File: config.mk
export PLATFORM = ihp-sg13g2
export DESIGN_NAME = logic_net_pipe
export DESIGN_NICKNAME = d
export VERILOG_FILES = /design/src/rtl/logic_net_pkg.sv /design/src/rtl/lut4_cell.sv /design/src/rtl/logic_net_pipe.sv
export SDC_FILE = /design/constraint.sdc
export NUM_CORES = 1
export LEC_CHECK = 0
export BUFFER_PORTS_ARGS = -buffer_cell sg13g2_buf_2
export CAP_MARGIN = 20
export CORE_ASPECT_RATIO = 0.5
export CORE_MARGIN = 20
export CORE_UTILIZATION = 40
export CTS_BUF_LIST = sg13g2_buf_2 sg13g2_buf_4 sg13g2_buf_8
export CTS_CLUSTER_DIAMETER = 200
export DETAILED_ROUTE_END_ITERATION = 6
export PLACE_DENSITY = 0.63
export SLEW_MARGIN = 20
export SYNTH_ARGS = -nofsm -noshare
export SYNTH_HDL_FRONTEND = slang
export SYNTH_HIERARCHICAL = 1
export SYNTH_SLANG_ARGS = --single-unit
File: constraint.sdc
create_clock -name clk -period 2.5 [get_ports clk]
set_clock_uncertainty 0.1 [all_clocks]
set_input_delay 0.125 -clock clk [delete_from_list [all_inputs] [get_ports clk]]
set_output_delay 0.125 -clock clk [all_outputs]
set_load 0.05 [all_outputs]
File: src/rtl/logic_net_pkg.sv
// ============================================================================
// Module : logic_net_pkg
// Brief  : Shared types and helpers for the configurable LUT4 logic network.
// Rev    : 1.0
// ============================================================================
`default_nettype none

package logic_net_pkg;

    localparam int LUT_K     = 4;
    localparam int TT_W      = 16;
    // Widest selector needed for the largest supported input vector (256 bits).
    localparam int SEL_MAX_W = 8;

    typedef struct packed {
        logic [LUT_K-1:0][SEL_MAX_W-1:0] sel;
        logic [TT_W-1:0]                 tt;
    } cfg_t;

    function automatic logic tt_is_const(input logic [TT_W-1:0] tt);
        return (tt == '0) || (tt == '1);
    endfunction

endpackage

`default_nettype wire

File: src/rtl/lut4_cell.sv
// ============================================================================
// Module : lut4_cell
// Brief  : Combinational 4-input lookup table cell.
// Rev    : 1.0
// ============================================================================
`default_nettype none

module lut4_cell
    import logic_net_pkg::*;
(
    input  logic [LUT_K-1:0] i_idx,
    input  logic [TT_W-1:0]  i_tt,
    output logic             o_y
);

    assign o_y = i_tt[i_idx];

endmodule

`default_nettype wire

File: src/rtl/logic_net_pipe.sv
// ============================================================================
// Module : logic_net_pipe
// Brief  : Two-stage pipelined network of per-output LUT4 cells with runtime
//          selector/truth-table configuration and ready/valid handshakes.
// Rev    : 1.0
// ============================================================================
`default_nettype none

module logic_net_pipe
    import logic_net_pkg::*;
#(
    parameter  int IN_W  = 30,
    parameter  int OUT_W = 10,
    localparam int SEL_W = $clog2(IN_W),
    localparam int IDX_W = (OUT_W > 1) ? $clog2(OUT_W) : 1
) (
    input  logic                 clk,
    input  logic                 rst,
    input  logic                 cfg_we,
    output logic                 cfg_ready,
    input  logic [IDX_W-1:0]     cfg_idx,
    input  logic [4*SEL_W-1:0]   cfg_sel,
    input  logic [TT_W-1:0]      cfg_tt,
    input  logic                 in_valid,
    output logic                 in_ready,
    input  logic [IN_W-1:0]      in_data,
    output logic                 out_valid,
    input  logic                 out_ready,
    output logic [OUT_W-1:0]     out_data,
    output logic [OUT_W-1:0]     const_mask,
    output logic [15:0]          tx_count
);

    logic                     r_s1_valid;
    logic                     r_s2_valid;
    logic [LUT_K*OUT_W-1:0]   r_s1_bits;
    logic [OUT_W-1:0]         r_s2_data;
    logic [OUT_W-1:0]         r_const;
    logic [15:0]              r_tx;
    cfg_t                     r_cfg [OUT_W];

    logic                     w_en;
    logic                     w_cfg_acc;
    logic                     w_cfg_wr;
    logic                     w_in_fire;
    logic [255:0]             w_in_ext;
    logic [LUT_K*OUT_W-1:0]   w_gath;
    logic [OUT_W-1:0]         w_lut;

    assign w_en      = !(r_s2_valid && !out_ready);
    assign cfg_ready = !r_s1_valid && !r_s2_valid;
    assign w_cfg_acc = cfg_we && cfg_ready;
    assign w_cfg_wr  = w_cfg_acc && (32'(cfg_idx) < OUT_W);
    assign in_ready  = w_en && !w_cfg_acc;
    assign w_in_fire = in_valid && in_ready;

    // Zero padding makes any selector at or beyond IN_W read as 0.
    assign w_in_ext  = 256'(in_data);

    always_comb begin
        w_gath = '0;
        for (int i = 0; i < OUT_W; i++) begin
            for (int k = 0; k < LUT_K; k++) begin
                w_gath[i*LUT_K + k] = w_in_ext[r_cfg[i].sel[k]];
            end
        end
    end

    for (genvar gi = 0; gi < OUT_W; gi++) begin : g_lut
        lut4_cell u_lut (
            .i_idx (r_s1_bits[gi*LUT_K +: LUT_K]),
            .i_tt  (r_cfg[gi].tt),
            .o_y   (w_lut[gi])
        );
    end

    always_ff @(posedge clk) begin
        if (rst) begin
            r_s1_valid <= 1'b0;
            r_s2_valid <= 1'b0;
            r_s1_bits  <= '0;
            r_s2_data  <= '0;
        end else if (w_en) begin
            r_s1_valid <= w_in_fire;
            r_s2_valid <= r_s1_valid;
            if (w_in_fire) begin
                r_s1_bits <= w_gath;
            end
            if (r_s1_valid) begin
                r_s2_data <= w_lut;
            end
        end
    end

    // Writes are only accepted with both stages empty, so no in-flight
    // vector ever sees a table that changed under it.
    always_ff @(posedge clk) begin
        if (rst) begin
            for (int i = 0; i < OUT_W; i++) begin
                r_cfg[i] <= '0;
            end
            r_const <= '1;
        end else if (w_cfg_wr) begin
            for (int i = 0; i < OUT_W; i++) begin
                if (cfg_idx == IDX_W'(i)) begin
                    for (int k = 0; k < LUT_K; k++) begin
                        r_cfg[i].sel[k] <= SEL_MAX_W'(cfg_sel[k*SEL_W +: SEL_W]);
                    end
                    r_cfg[i].tt <= cfg_tt;
                    r_const[i]  <= tt_is_const(cfg_tt);
                end
            end
        end
    end

    always_ff @(posedge clk) begin
        if (rst) begin
            r_tx <= '0;
        end else if (r_s2_valid && out_ready) begin
            r_tx <= r_tx + 16'd1;
        end
    end

    assign out_valid  = r_s2_valid;
    assign out_data   = r_s2_data;
    assign const_mask = r_const;
    assign tx_count   = r_tx;

endmodule

`default_nettype wire

==> metrics.txt, run 1 <==
status complete, no violations; Worst Tran Pin Value 0.469 ns; largest family of logic cells by synthesized area multiplexers; initial drt markers 1,557; CP Cell Sequence or2_2 -> o21ai_1 -> or2_1 -> buf_1 -> buf_1 -> nor3_1 -> nor3_1; crit path launch type register; Die Y-Extent 300 um; drt drc 0; largest net degree at the start of global routing 9; Seq/Total Area, Yosys 39.5%; Yosys reg bits 438; launch point of the worst path out_valid; H-tree depth 3; max-fanout violation count 0; top-level I/O count 114; Hold WS 0.0710 ns; tapcell count 0; P_leak 4990 nW; Final Cycle Share 84.5%; Max VDD drop 10.8 mV; WS Path Type reg -> reg; max-cap violations 0; Distinct cells, synth 38; ANT nets after route 0; Avg Inst Size Synth 19.1 um^2; total number of vias 23.5k; Post-CTS Repair Setup Buffers 0; CTS tree built; ys flop type dfrbpq_1; CP Capture Point r_s1_bits[2]; clock latency on the worst-skew pair 0.35 ns; switching share of total power 18.8%; cell taking the most area after synthesis dfrbpq_1; gpl congestion 0.544; CTS clk-pin slew, worst paths 0.03 ns; CTS Buf Count 64; top post-synthesis cells by area dfrbpq_1 40%, mux4_1 25%, o21ai_1 5.7%; share of cells above drive strength 1 6.71%; Synth Cell Area 0.0543 mm^2; Slowest cell on crit path o21ai_1; count leader, synth dfrbpq_1; initial core utilization 40.6%; post-synthesis xor/xnor area fraction 0.428%; IO buf count 113; simple-gate share of the synthesized area 10.2%; crit-path max FO 8; Commonest cells post-synth 438 x dfrbpq_1, 352 x mux4_1, 347 x nand2_1; DRT Pass-1 Iters 5; root buf cell buf_8; Worst slew margin 81.3%; final hold vios 0; num rows 68; Mapped Cells 2,840; Worst EP required 2.59 ns; layout overhead on the synthesized area 7.37%; R2R depth 7; wire per inst 38.3 um; final wirelength 132,000 um; Congestion Overflow GR 0; Final HPWL DP 103,000 um; die area 0.169 mm^2; Setup TNS Final 0 ns; synth warn 13; combinational share of power 10.1%; WP depth 7; Compound-Gate Fraction of Synth Area 9.59%; WP data arrival 2.21 ns; initial antenna violation count 1; total track usage 9.91%; Worst setup EP type register; post-synthesis mux area share 27.2%; cell family with most CP delay simple AND/OR/NAND/NOR gates; first-pass GRT wire length 192,000 um; RR Endpoint r_s1_bits[2]; clock tree buffer depth 3; Buf/Inv on CP 2; Cell Int Power 12.2 mW; routed vias/inst 6.81; Crit path largest cell delay 0.34 ns; min cycle time layout 2.11 ns; total power 15.0 mW; fmax 473 MHz; CTS sink count 438; post-cts sizing count 0; Slew Viols, Final 0; worst r2r src out_valid; Pwr Density 258 mW/mm^2; clock power share 25.0%; sequential share of power 65.0%; setup repair after global routing missed its margin false; Yosys top cell area share 39.5%; core area 0.134 mm^2; worst min path class in -> reg; Net Sw Power 2.82 mW; vias in the first global route 23.8k; flop2flop setup slack 0.39 ns; die width 561 um; Util after Layout 43.6%; # setup viols final 0; Layout Nets 3,531; Antenna Diode Count 0
[cell type report]
cell class                      count  area (um^2)
Timing Repair Buffer              547         4550
Clock inverter                      1         7.26
Tie cell                          438         3180
Clock buffer                       65         1530
Fill cell                        7883        75500
Sequential cell                   438        21500
Multi-Input combinational cell   1640        25700
Inverter                          327         1790
[flip-flops by register name (all words and copies together) (netlist names)]
name        flops
out_data       10
const_mask     10
out_valid       1
r_s1_valid      1
r_s1_bits      40
r_cfg         360
tx_count       16
[placed cells by master, fill, tap and decap left out, types with 2 or more instances in the layout]
master,count
a21oi_1,57
and2_1,15
mux2_1,74
nand3_1,24
or2_1,6
nand2b_1,26
and4_1,3
nor3_1,60
nor4_1,30
dlygate4sd3_1,29
buf_4,4
a221oi_1,42
or4_1,11
xor2_1,11
mux4_1,352
buf_8,66
tiehi,438
a22oi_1,85
inv_1,326
nand2_1,347
nor4_2,2
xnor2_1,5
and2_2,2
nor3_2,4
a21oi_2,2
nand3b_1,9
nand4_1,11
nor2_1,67
buf_2,148
o21ai_1,343
nor2b_1,48
dfrbpq_1,438
buf_1,365
[worst register-to-register path, delay by kind of cell, from the launching register on]
family                 cells  stage delay [ns]
and+or+nand+nor            4             0.73
AOI/OAI and AO/OA          1             0.34
DFF                        1             0.23
buffers and inverters      2             0.58
[cells by family (layout without fill, tap and decap cells)]
group / count (synthesis) / in the layout
buffers and inverters: 761 / 940
AND/OR/NAND/NOR: 668 / 668
AO/OA/AOI/OAI: 530 / 530
flip-flops: 438 / 438
multiplexers: 426 / 426
XOR/XNOR: 16 / 16
other: 1 / 438
[layer usage]
layer	routed length, um	global-route usage, %	up-vias
Metal2	63300	22.7	11200
Metal3	62300	17.1	819
Metal1	-	-	11500
Metal5	588	0.124	-
Metal4	6130	0.258	18
[per-stage QoR]
stage / cell area, um^2 / cells / worst slack, ns
finish: 58300 / 3456 / 0.388
global route: 58300 / 3456 / 0.263
CTS: 58300 / 3456 / 0.406
detailed placement: 56200 / 3361 / 0.419
global placement: 56200 / 3361 / 0.420
floorplan: 57400 / 3277 / 0.957
[worst min-delay path by stage]
stage | startpoint | to | slack, ns | cells past startpoint
2_1_floorplan | r_cfg[0][11] | r_cfg[0][11] | 0.16 | 2
3_3_place_gp | r_cfg[1][11] | r_cfg[1][11] | 0.17 | 2
3_5_place_dp | r_cfg[2][23] | r_cfg[2][23] | 0.17 | 2
4_1_cts | cfg_idx[0] | const_mask[5] | 0.02 | 4
5_1_grt | cfg_idx[0] | const_mask[5] | 0.04 | 4
6_report | cfg_idx[0] | const_mask[5] | 0.07 | 4
[timing repair]
action,4_1_cts,5_1_grt
endpoints found under the hold margin,144,0
hold buffers,29,0
setup endpoints to repair,0,0
[power groups by stage]
stage	combinational, mW	clock, mW	sequential, mW
final	1.51	3.75	9.75
after floorplan	1.14	0	9.78
after detailed placement	1.44	0	9.86
after global placement	1.44	0	9.85
after global routing	1.61	4.00	9.76
after CTS	1.48	3.75	9.76
Note: power is estimated with default switching activity, not from simulation.
==> run 2: changes to the inputs <==
- clock period: 2.5 -> 2.05 ns (I/O delays scaled with it)
==> run 2 against run 1 <==
  * Power increased by 22%
  * Count of clock-buffer cells in the layout did not move
  * Highest routed layer unchanged
  * Maximum frequency increased by 19%
  * Sequential power is 22% higher
  * Global-route usage decreased by 0.060 points
  * Largest cell class unchanged
==> metrics.txt, run 2 (synthesis gave the netlist of run 1 again) <==
Cell Int Power 14.9 mW (was 12.2 mW); # fillers 7,904 (was 7,883); launch point of the worst path r_s1_valid (was out_valid); status complete, no violations (unchanged); min cycle time layout 1.78 ns (was 2.11 ns); CTS Buf Count 64 (unchanged); CP Capture Point r_cfg[3][3] (was r_s1_bits[2]); IO buf count 113 (unchanged); register with the most flip-flops r_cfg (unchanged); root buf cell buf_8 (unchanged); commonest non-fill, non-tap cells in the layout 438 x dfrbpq_1, 438 x tiehi, 355 x buf_1 (was 438 x dfrbpq_1, 438 x tiehi, 365 x buf_1); combinational share of power 10.1% (about the same); Sequential Area 0.0215 mm^2 (unchanged); Slew Viols, Final 0 (unchanged); total track usage 9.85% (was 9.91%); die width 561 um (unchanged); Layout Nets 3,556 (was 3,531); CTS clk-pin slew, worst paths 0.03 ns (about the same); layout overhead on the synthesized area 8.04% (was 7.37%); initial antenna violation count 0 (was 1); top-level I/O count 114 (unchanged); drt drc 0 (unchanged); WP data arrival 1.89 ns (was 2.21 ns); Worst EP required 2.16 ns (was 2.59 ns); crit-path max FO 8 (unchanged); Antenna Diode Count 0 (unchanged); core area 0.134 mm^2 (unchanged); Worst slew margin 75.9% (was 81.3%); Net Sw Power 3.41 mW (was 2.82 mW); max-cap violations 0 (unchanged); routed vias/inst 6.75 (was 6.81); RR Endpoint r_cfg[3][3] (was r_s1_bits[2]); # setup viols final 0 (unchanged); DRT Pass-1 Iters 5 (unchanged); Congestion Overflow GR 0 (unchanged); share of cells above drive strength 1 7.70% (was 6.71%); P_leak 4970 nW (was 4990 nW); tapcell count 0 (unchanged); area occupied by multi-input gates 0.0257 mm^2 (unchanged); initial drt markers 1,525 (was 1,557); CTS sink count 438 (unchanged); Setup Slack @ Placement 0.315 ns (was 0.419 ns); Worst Tran Pin Value 0.605 ns (was 0.469 ns); Setup TNS Final 0 ns (unchanged); fmax 561 MHz (was 473 MHz); H-tree depth 3 (unchanged); total number of vias 23.5k (about the same); worst min path class in -> reg (unchanged); largest net degree at the start of global routing 9 (unchanged); Final HPWL DP 103,000 um (about the same); sequential share of power 65.1% (was 65.0%); num rows 68 (unchanged); final wirelength 131,000 um (was 132,000 um); setup repair after global routing missed its margin false (unchanged); Max VDD drop 10.5 mV (was 10.8 mV); clock power share 24.8% (was 25.0%); Die Y-Extent 300 um (unchanged); vias in the first global route 24.0k (was 23.8k); first-pass GRT wire length 192,000 um (about the same); final worst slack 0.268 ns (was 0.388 ns); Worst setup EP type register (unchanged); max-fanout violation count 0 (unchanged); die area 0.169 mm^2 (unchanged); CTS tree built (unchanged); Pwr Density 312 mW/mm^2 (was 258 mW/mm^2); WS Path Type reg -> reg (unchanged); Final Cycle Share 86.9% (was 84.5%); flop2flop setup slack 0.27 ns (was 0.39 ns); initial core utilization 40.6% (unchanged); switching share of total power 18.6% (was 18.8%); gpl congestion 0.513 (was 0.544); R2R depth 6 (was 7); clock latency on the worst-skew pair 0.35 ns (about the same); wire per inst 37.8 um (was 38.3 um); max reg flops 360 (unchanged); post-cts sizing count 0 (unchanged); ANT nets after route 0 (unchanged); crit path launch type register (unchanged); worst r2r src r_s1_valid (was out_valid); clock tree buffer depth 3 (unchanged); final hold vios 0 (unchanged)
-- run 2: final cells by class --
cell class / count / share of cell area, %
Multi-Input combinational cell: 1640 / 43.9
Sequential cell: 438 / 36.6
Timing Repair Buffer: 572 / 8.38
Tie cell: 438 / 5.42
Inverter: 327 / 3.05
Clock buffer: 65 / 2.62
Clock inverter: 1 / 0.0124
-- run 2: layer usage --
| layer | vias up | track usage, % | wire length (um) |
|---|---|---|---|
| Metal4 | 30 | 0.111 | 4900 |
| Metal5 | - | 0.174 | 782 |
| Metal2 | 11200 | 22.6 | 63900 |
| Metal3 | 743 | 17.0 | 61900 |
| Metal1 | 11500 | - | - |
-- run 2: worst min path at each step --
stage	end	startpoint	depth (start not counted)	slack (ns)
global route	r_cfg[7][13]	cfg_tt[13]	4	0.006
CTS	r_cfg[7][11]	cfg_tt[11]	4	0.003
floorplan	r_cfg[0][11]	r_cfg[0][11]	2	0.16
finish	r_cfg[7][11]	cfg_tt[11]	4	0.06
detailed placement	r_cfg[1][18]	r_cfg[1][18]	2	0.18
global placement	r_cfg[1][25]	r_cfg[1][25]	2	0.17
-- run 2: worst max-delay path, stage by stage (launching register included) --
cell      delay [ns]
dfrbpq_1        0.19
or2_2           0.19
nor4_2          0.31
a21oi_1         0.51
buf_1           0.24
nand2_1         0.07
o21ai_1         0.05
-- run 2: power by group through the flow --
stage                     combinational (mW)  sequential (mW)  clock, mW
final                                   1.84             11.9       4.54
after global routing                    1.96             11.9       4.87
after CTS                               1.80             11.9       4.56
after detailed placement                1.76             12.0          0
after global placement                  1.75             12.0          0
after floorplan                         1.39             11.9          0
-- run 2: repair_timing --
action                                 4_1_cts  5_1_grt
hold buffers                                28        0
endpoints found under the hold margin      145        0
setup buffers                                0        0
-- run 2: stage by stage --
stage | cell area [um^2] | hold WS [ns] | cells | util [%] | total power [mW]
floorplan | 57400 | 0.162 | 3277 | - | 13.3
global placement | 56600 | 0.171 | 3387 | 42.3 | 13.8
detailed placement | 56600 | 0.175 | 3387 | 42.3 | 13.8
CTS | 58600 | 0.00315 | 3481 | 43.8 | 18.3
global route | 58600 | 0.00571 | 3481 | 43.8 | 18.8
finish | 58600 | 0.0580 | 3481 | 43.8 | 18.3
==> run 3: changes to the inputs <==
- clock period: 2.05 -> 1.9 ns (I/O delays scaled with it)
==> run 3 against run 2 <==
  * Routed wire length is 2.9% higher
  * Critical path type unchanged
  * First-iteration DRC count is 1.8% lower
  * Largest power group unchanged
  * Final cell count up 0.78%
==> metrics.txt, run 3 (synthesis gave the netlist of run 1 again) <==
status complete, no violations (unchanged); Die Y-Extent 300 um (unchanged); H-tree depth 3 (unchanged); CTS sink count 438 (unchanged); total number of vias 23.9k (was 23.5k); initial core utilization 40.6% (unchanged); Crit path largest cell delay 0.46 ns (was 0.51 ns); max-fanout violation count 0 (unchanged); worst r2r src out_valid (was r_s1_valid); drt drc 0 (unchanged); crit-path max FO 8 (unchanged); total track usage 10.1% (was 9.85%); min cycle time layout 1.76 ns (was 1.78 ns); # setup viols final 0 (unchanged); Layout Cells excl Fill 3,508 (was 3,481); launch point of the worst path out_valid (was r_s1_valid); setup repair after global routing missed its margin true (was false); CTS clk-pin slew, worst paths 0.03 ns (about the same); Pwr Density 336 mW/mm^2 (was 312 mW/mm^2); CTS tree built (unchanged); P_leak 4960 nW (was 4970 nW); layout overhead on the synthesized area 8.72% (was 8.04%); final wirelength 135,000 um (was 131,000 um); max reg flops 360 (unchanged); post-cts sizing count 0 (unchanged); fmax 569 MHz (was 561 MHz); die width 561 um (unchanged); crit path launch type register (unchanged); Final Cycle Share 92.4% (was 86.9%); Layout Nets 3,583 (was 3,556); Max VDD drop 9.81 mV (was 10.5 mV); wire per inst 38.6 um (was 37.8 um); top-level I/O count 114 (unchanged); CTS Buf Count 64 (unchanged); Util after Layout 44.1% (was 43.8%); ANT nets after route 0 (unchanged); Final HPWL DP 105,000 um (was 103,000 um); first-pass GRT wire length 195,000 um (was 192,000 um); Worst EP required 2.01 ns (was 2.16 ns); Worst Tran Pin Value 0.508 ns (was 0.605 ns); final hold vios 0 (unchanged); worst hold start cfg_idx[1] (was cfg_tt[11]); Setup Slack @ Placement 0.185 ns (was 0.315 ns); tapcell count 0 (unchanged); final worst slack 0.144 ns (was 0.268 ns); initial drt markers 1,498 (was 1,525); Slew Viols, Final 0 (unchanged); clock latency on the worst-skew pair 0.35 ns (about the same); WS Path Type reg -> reg (unchanged); Worst slew margin 79.7% (was 75.9%); worst min path class in -> reg (unchanged); wire length on Metal2 64,800 um (was 63,900 um); Setup TNS Final 0 ns (unchanged); Congestion Overflow GR 0 (unchanged); CP Cell Sequence or2_2 -> nor4_2 -> a21oi_1 -> buf_1 -> nand2_1 -> o21ai_1 (unchanged); gpl congestion 0.520 (was 0.513); clock tree buffer depth 3 (unchanged); total power 19.8 mW (was 18.3 mW); DRT Pass-1 Iters 5 (unchanged); vias in the first global route 24.0k (about the same); placed insts 3,410 (was 3,387); largest net degree at the start of global routing 9 (unchanged); Max Used Layer Metal5 (unchanged); IO buf count 113 (unchanged); Slowest cell on crit path a21oi_1 (unchanged); register with the most flip-flops r_cfg (unchanged); max-cap violations 0 (unchanged); root buf cell buf_8 (unchanged); Worst setup EP type register (unchanged); core area 0.134 mm^2 (unchanged); Metal3 wire len 63,000 um (was 61,900 um); commonest non-fill, non-tap cells in the layout 438 x dfrbpq_1, 438 x tiehi, 357 x buf_1 (was 438 x dfrbpq_1, 438 x tiehi, 355 x buf_1); initial antenna violation count 0 (unchanged); share of cells above drive strength 1 8.24% (was 7.70%); Antenna Diode Count 0 (unchanged); num rows 68 (unchanged); WP data arrival 1.86 ns (was 1.89 ns); WL Metal4 6950 um (was 4900 um); routed vias/inst 6.82 (was 6.75); Post-CTS Repair Setup Buffers 0 (unchanged); die area 0.169 mm^2 (unchanged)
-- run 3: changes by cell type in the layout (fill, tap and decap cells not counted), sizes merged --
| cell | change |
|---|---|
| buf | +23 |
| dlygate4sd3 | +4 |
-- run 3: critical path, delay by kind of cell (launching register included) --
kind / cells / cell delay [ns]
AO/OA/AOI/OAI: 2 / 0.51
AND/OR/NAND/NOR: 3 / 0.57
flip-flops: 1 / 0.20
buffers and inverters: 1 / 0.23
-- run 3: area by class of cell --
cell class / count / area, um^2
Fill cell: 7859 / 74700
Multi-Input combinational cell: 1640 / 25700
Sequential cell: 438 / 21500
Timing Repair Buffer: 599 / 5280
Tie cell: 438 / 3180
Inverter: 327 / 1790
Clock buffer: 65 / 1530
Clock inverter: 1 / 7.26
-- run 3: routing by layer --
| metal | track usage, % | vias to the layer above |
|---|---|---|
| Metal1 | - | 11600 |
| Metal2 | 23.3 | 11400 |
| Metal3 | 17.1 | 911 |
| Metal4 | 0.490 | 29 |
| Metal5 | 0.0761 | - |
-- run 3: path summary, 6_finish.rpt --
check | to | slack [ns] | depth (start not counted)
max | r_cfg[2][18] | 0.14 | 6
min reg2reg | r_cfg[3][5] | 0.18 | 2
min | const_mask[5] | 0.04 | 4
max reg2reg | r_cfg[2][18] | 0.14 | 6
-- run 3: stage by stage --
step	instance area, um^2	hold slack, ns
after floorplan	57400	0.162
after global placement	56900	0.171
after detailed placement	56900	0.176
after CTS	59000	0.00329
after global routing	59000	0.00745
final	59000	0.0385
-- run 3: where the power goes --
| part | total, mW | switching (mW) | internal (mW) |
|---|---|---|---|
| sequential | 12.8 | 0.204 | 12.6 |
| clock | 4.94 | 2.42 | 2.52 |
| combinational | 2.05 | 1.13 | 0.923 |
| total | 19.8 | 3.75 | 16.1 |
-- run 3: repair_timing --
action / in CTS / in global routing
setup endpoints to repair: 0 / 14
hold endpoints to repair: 159 / 0
hold buffers: 32 / 0
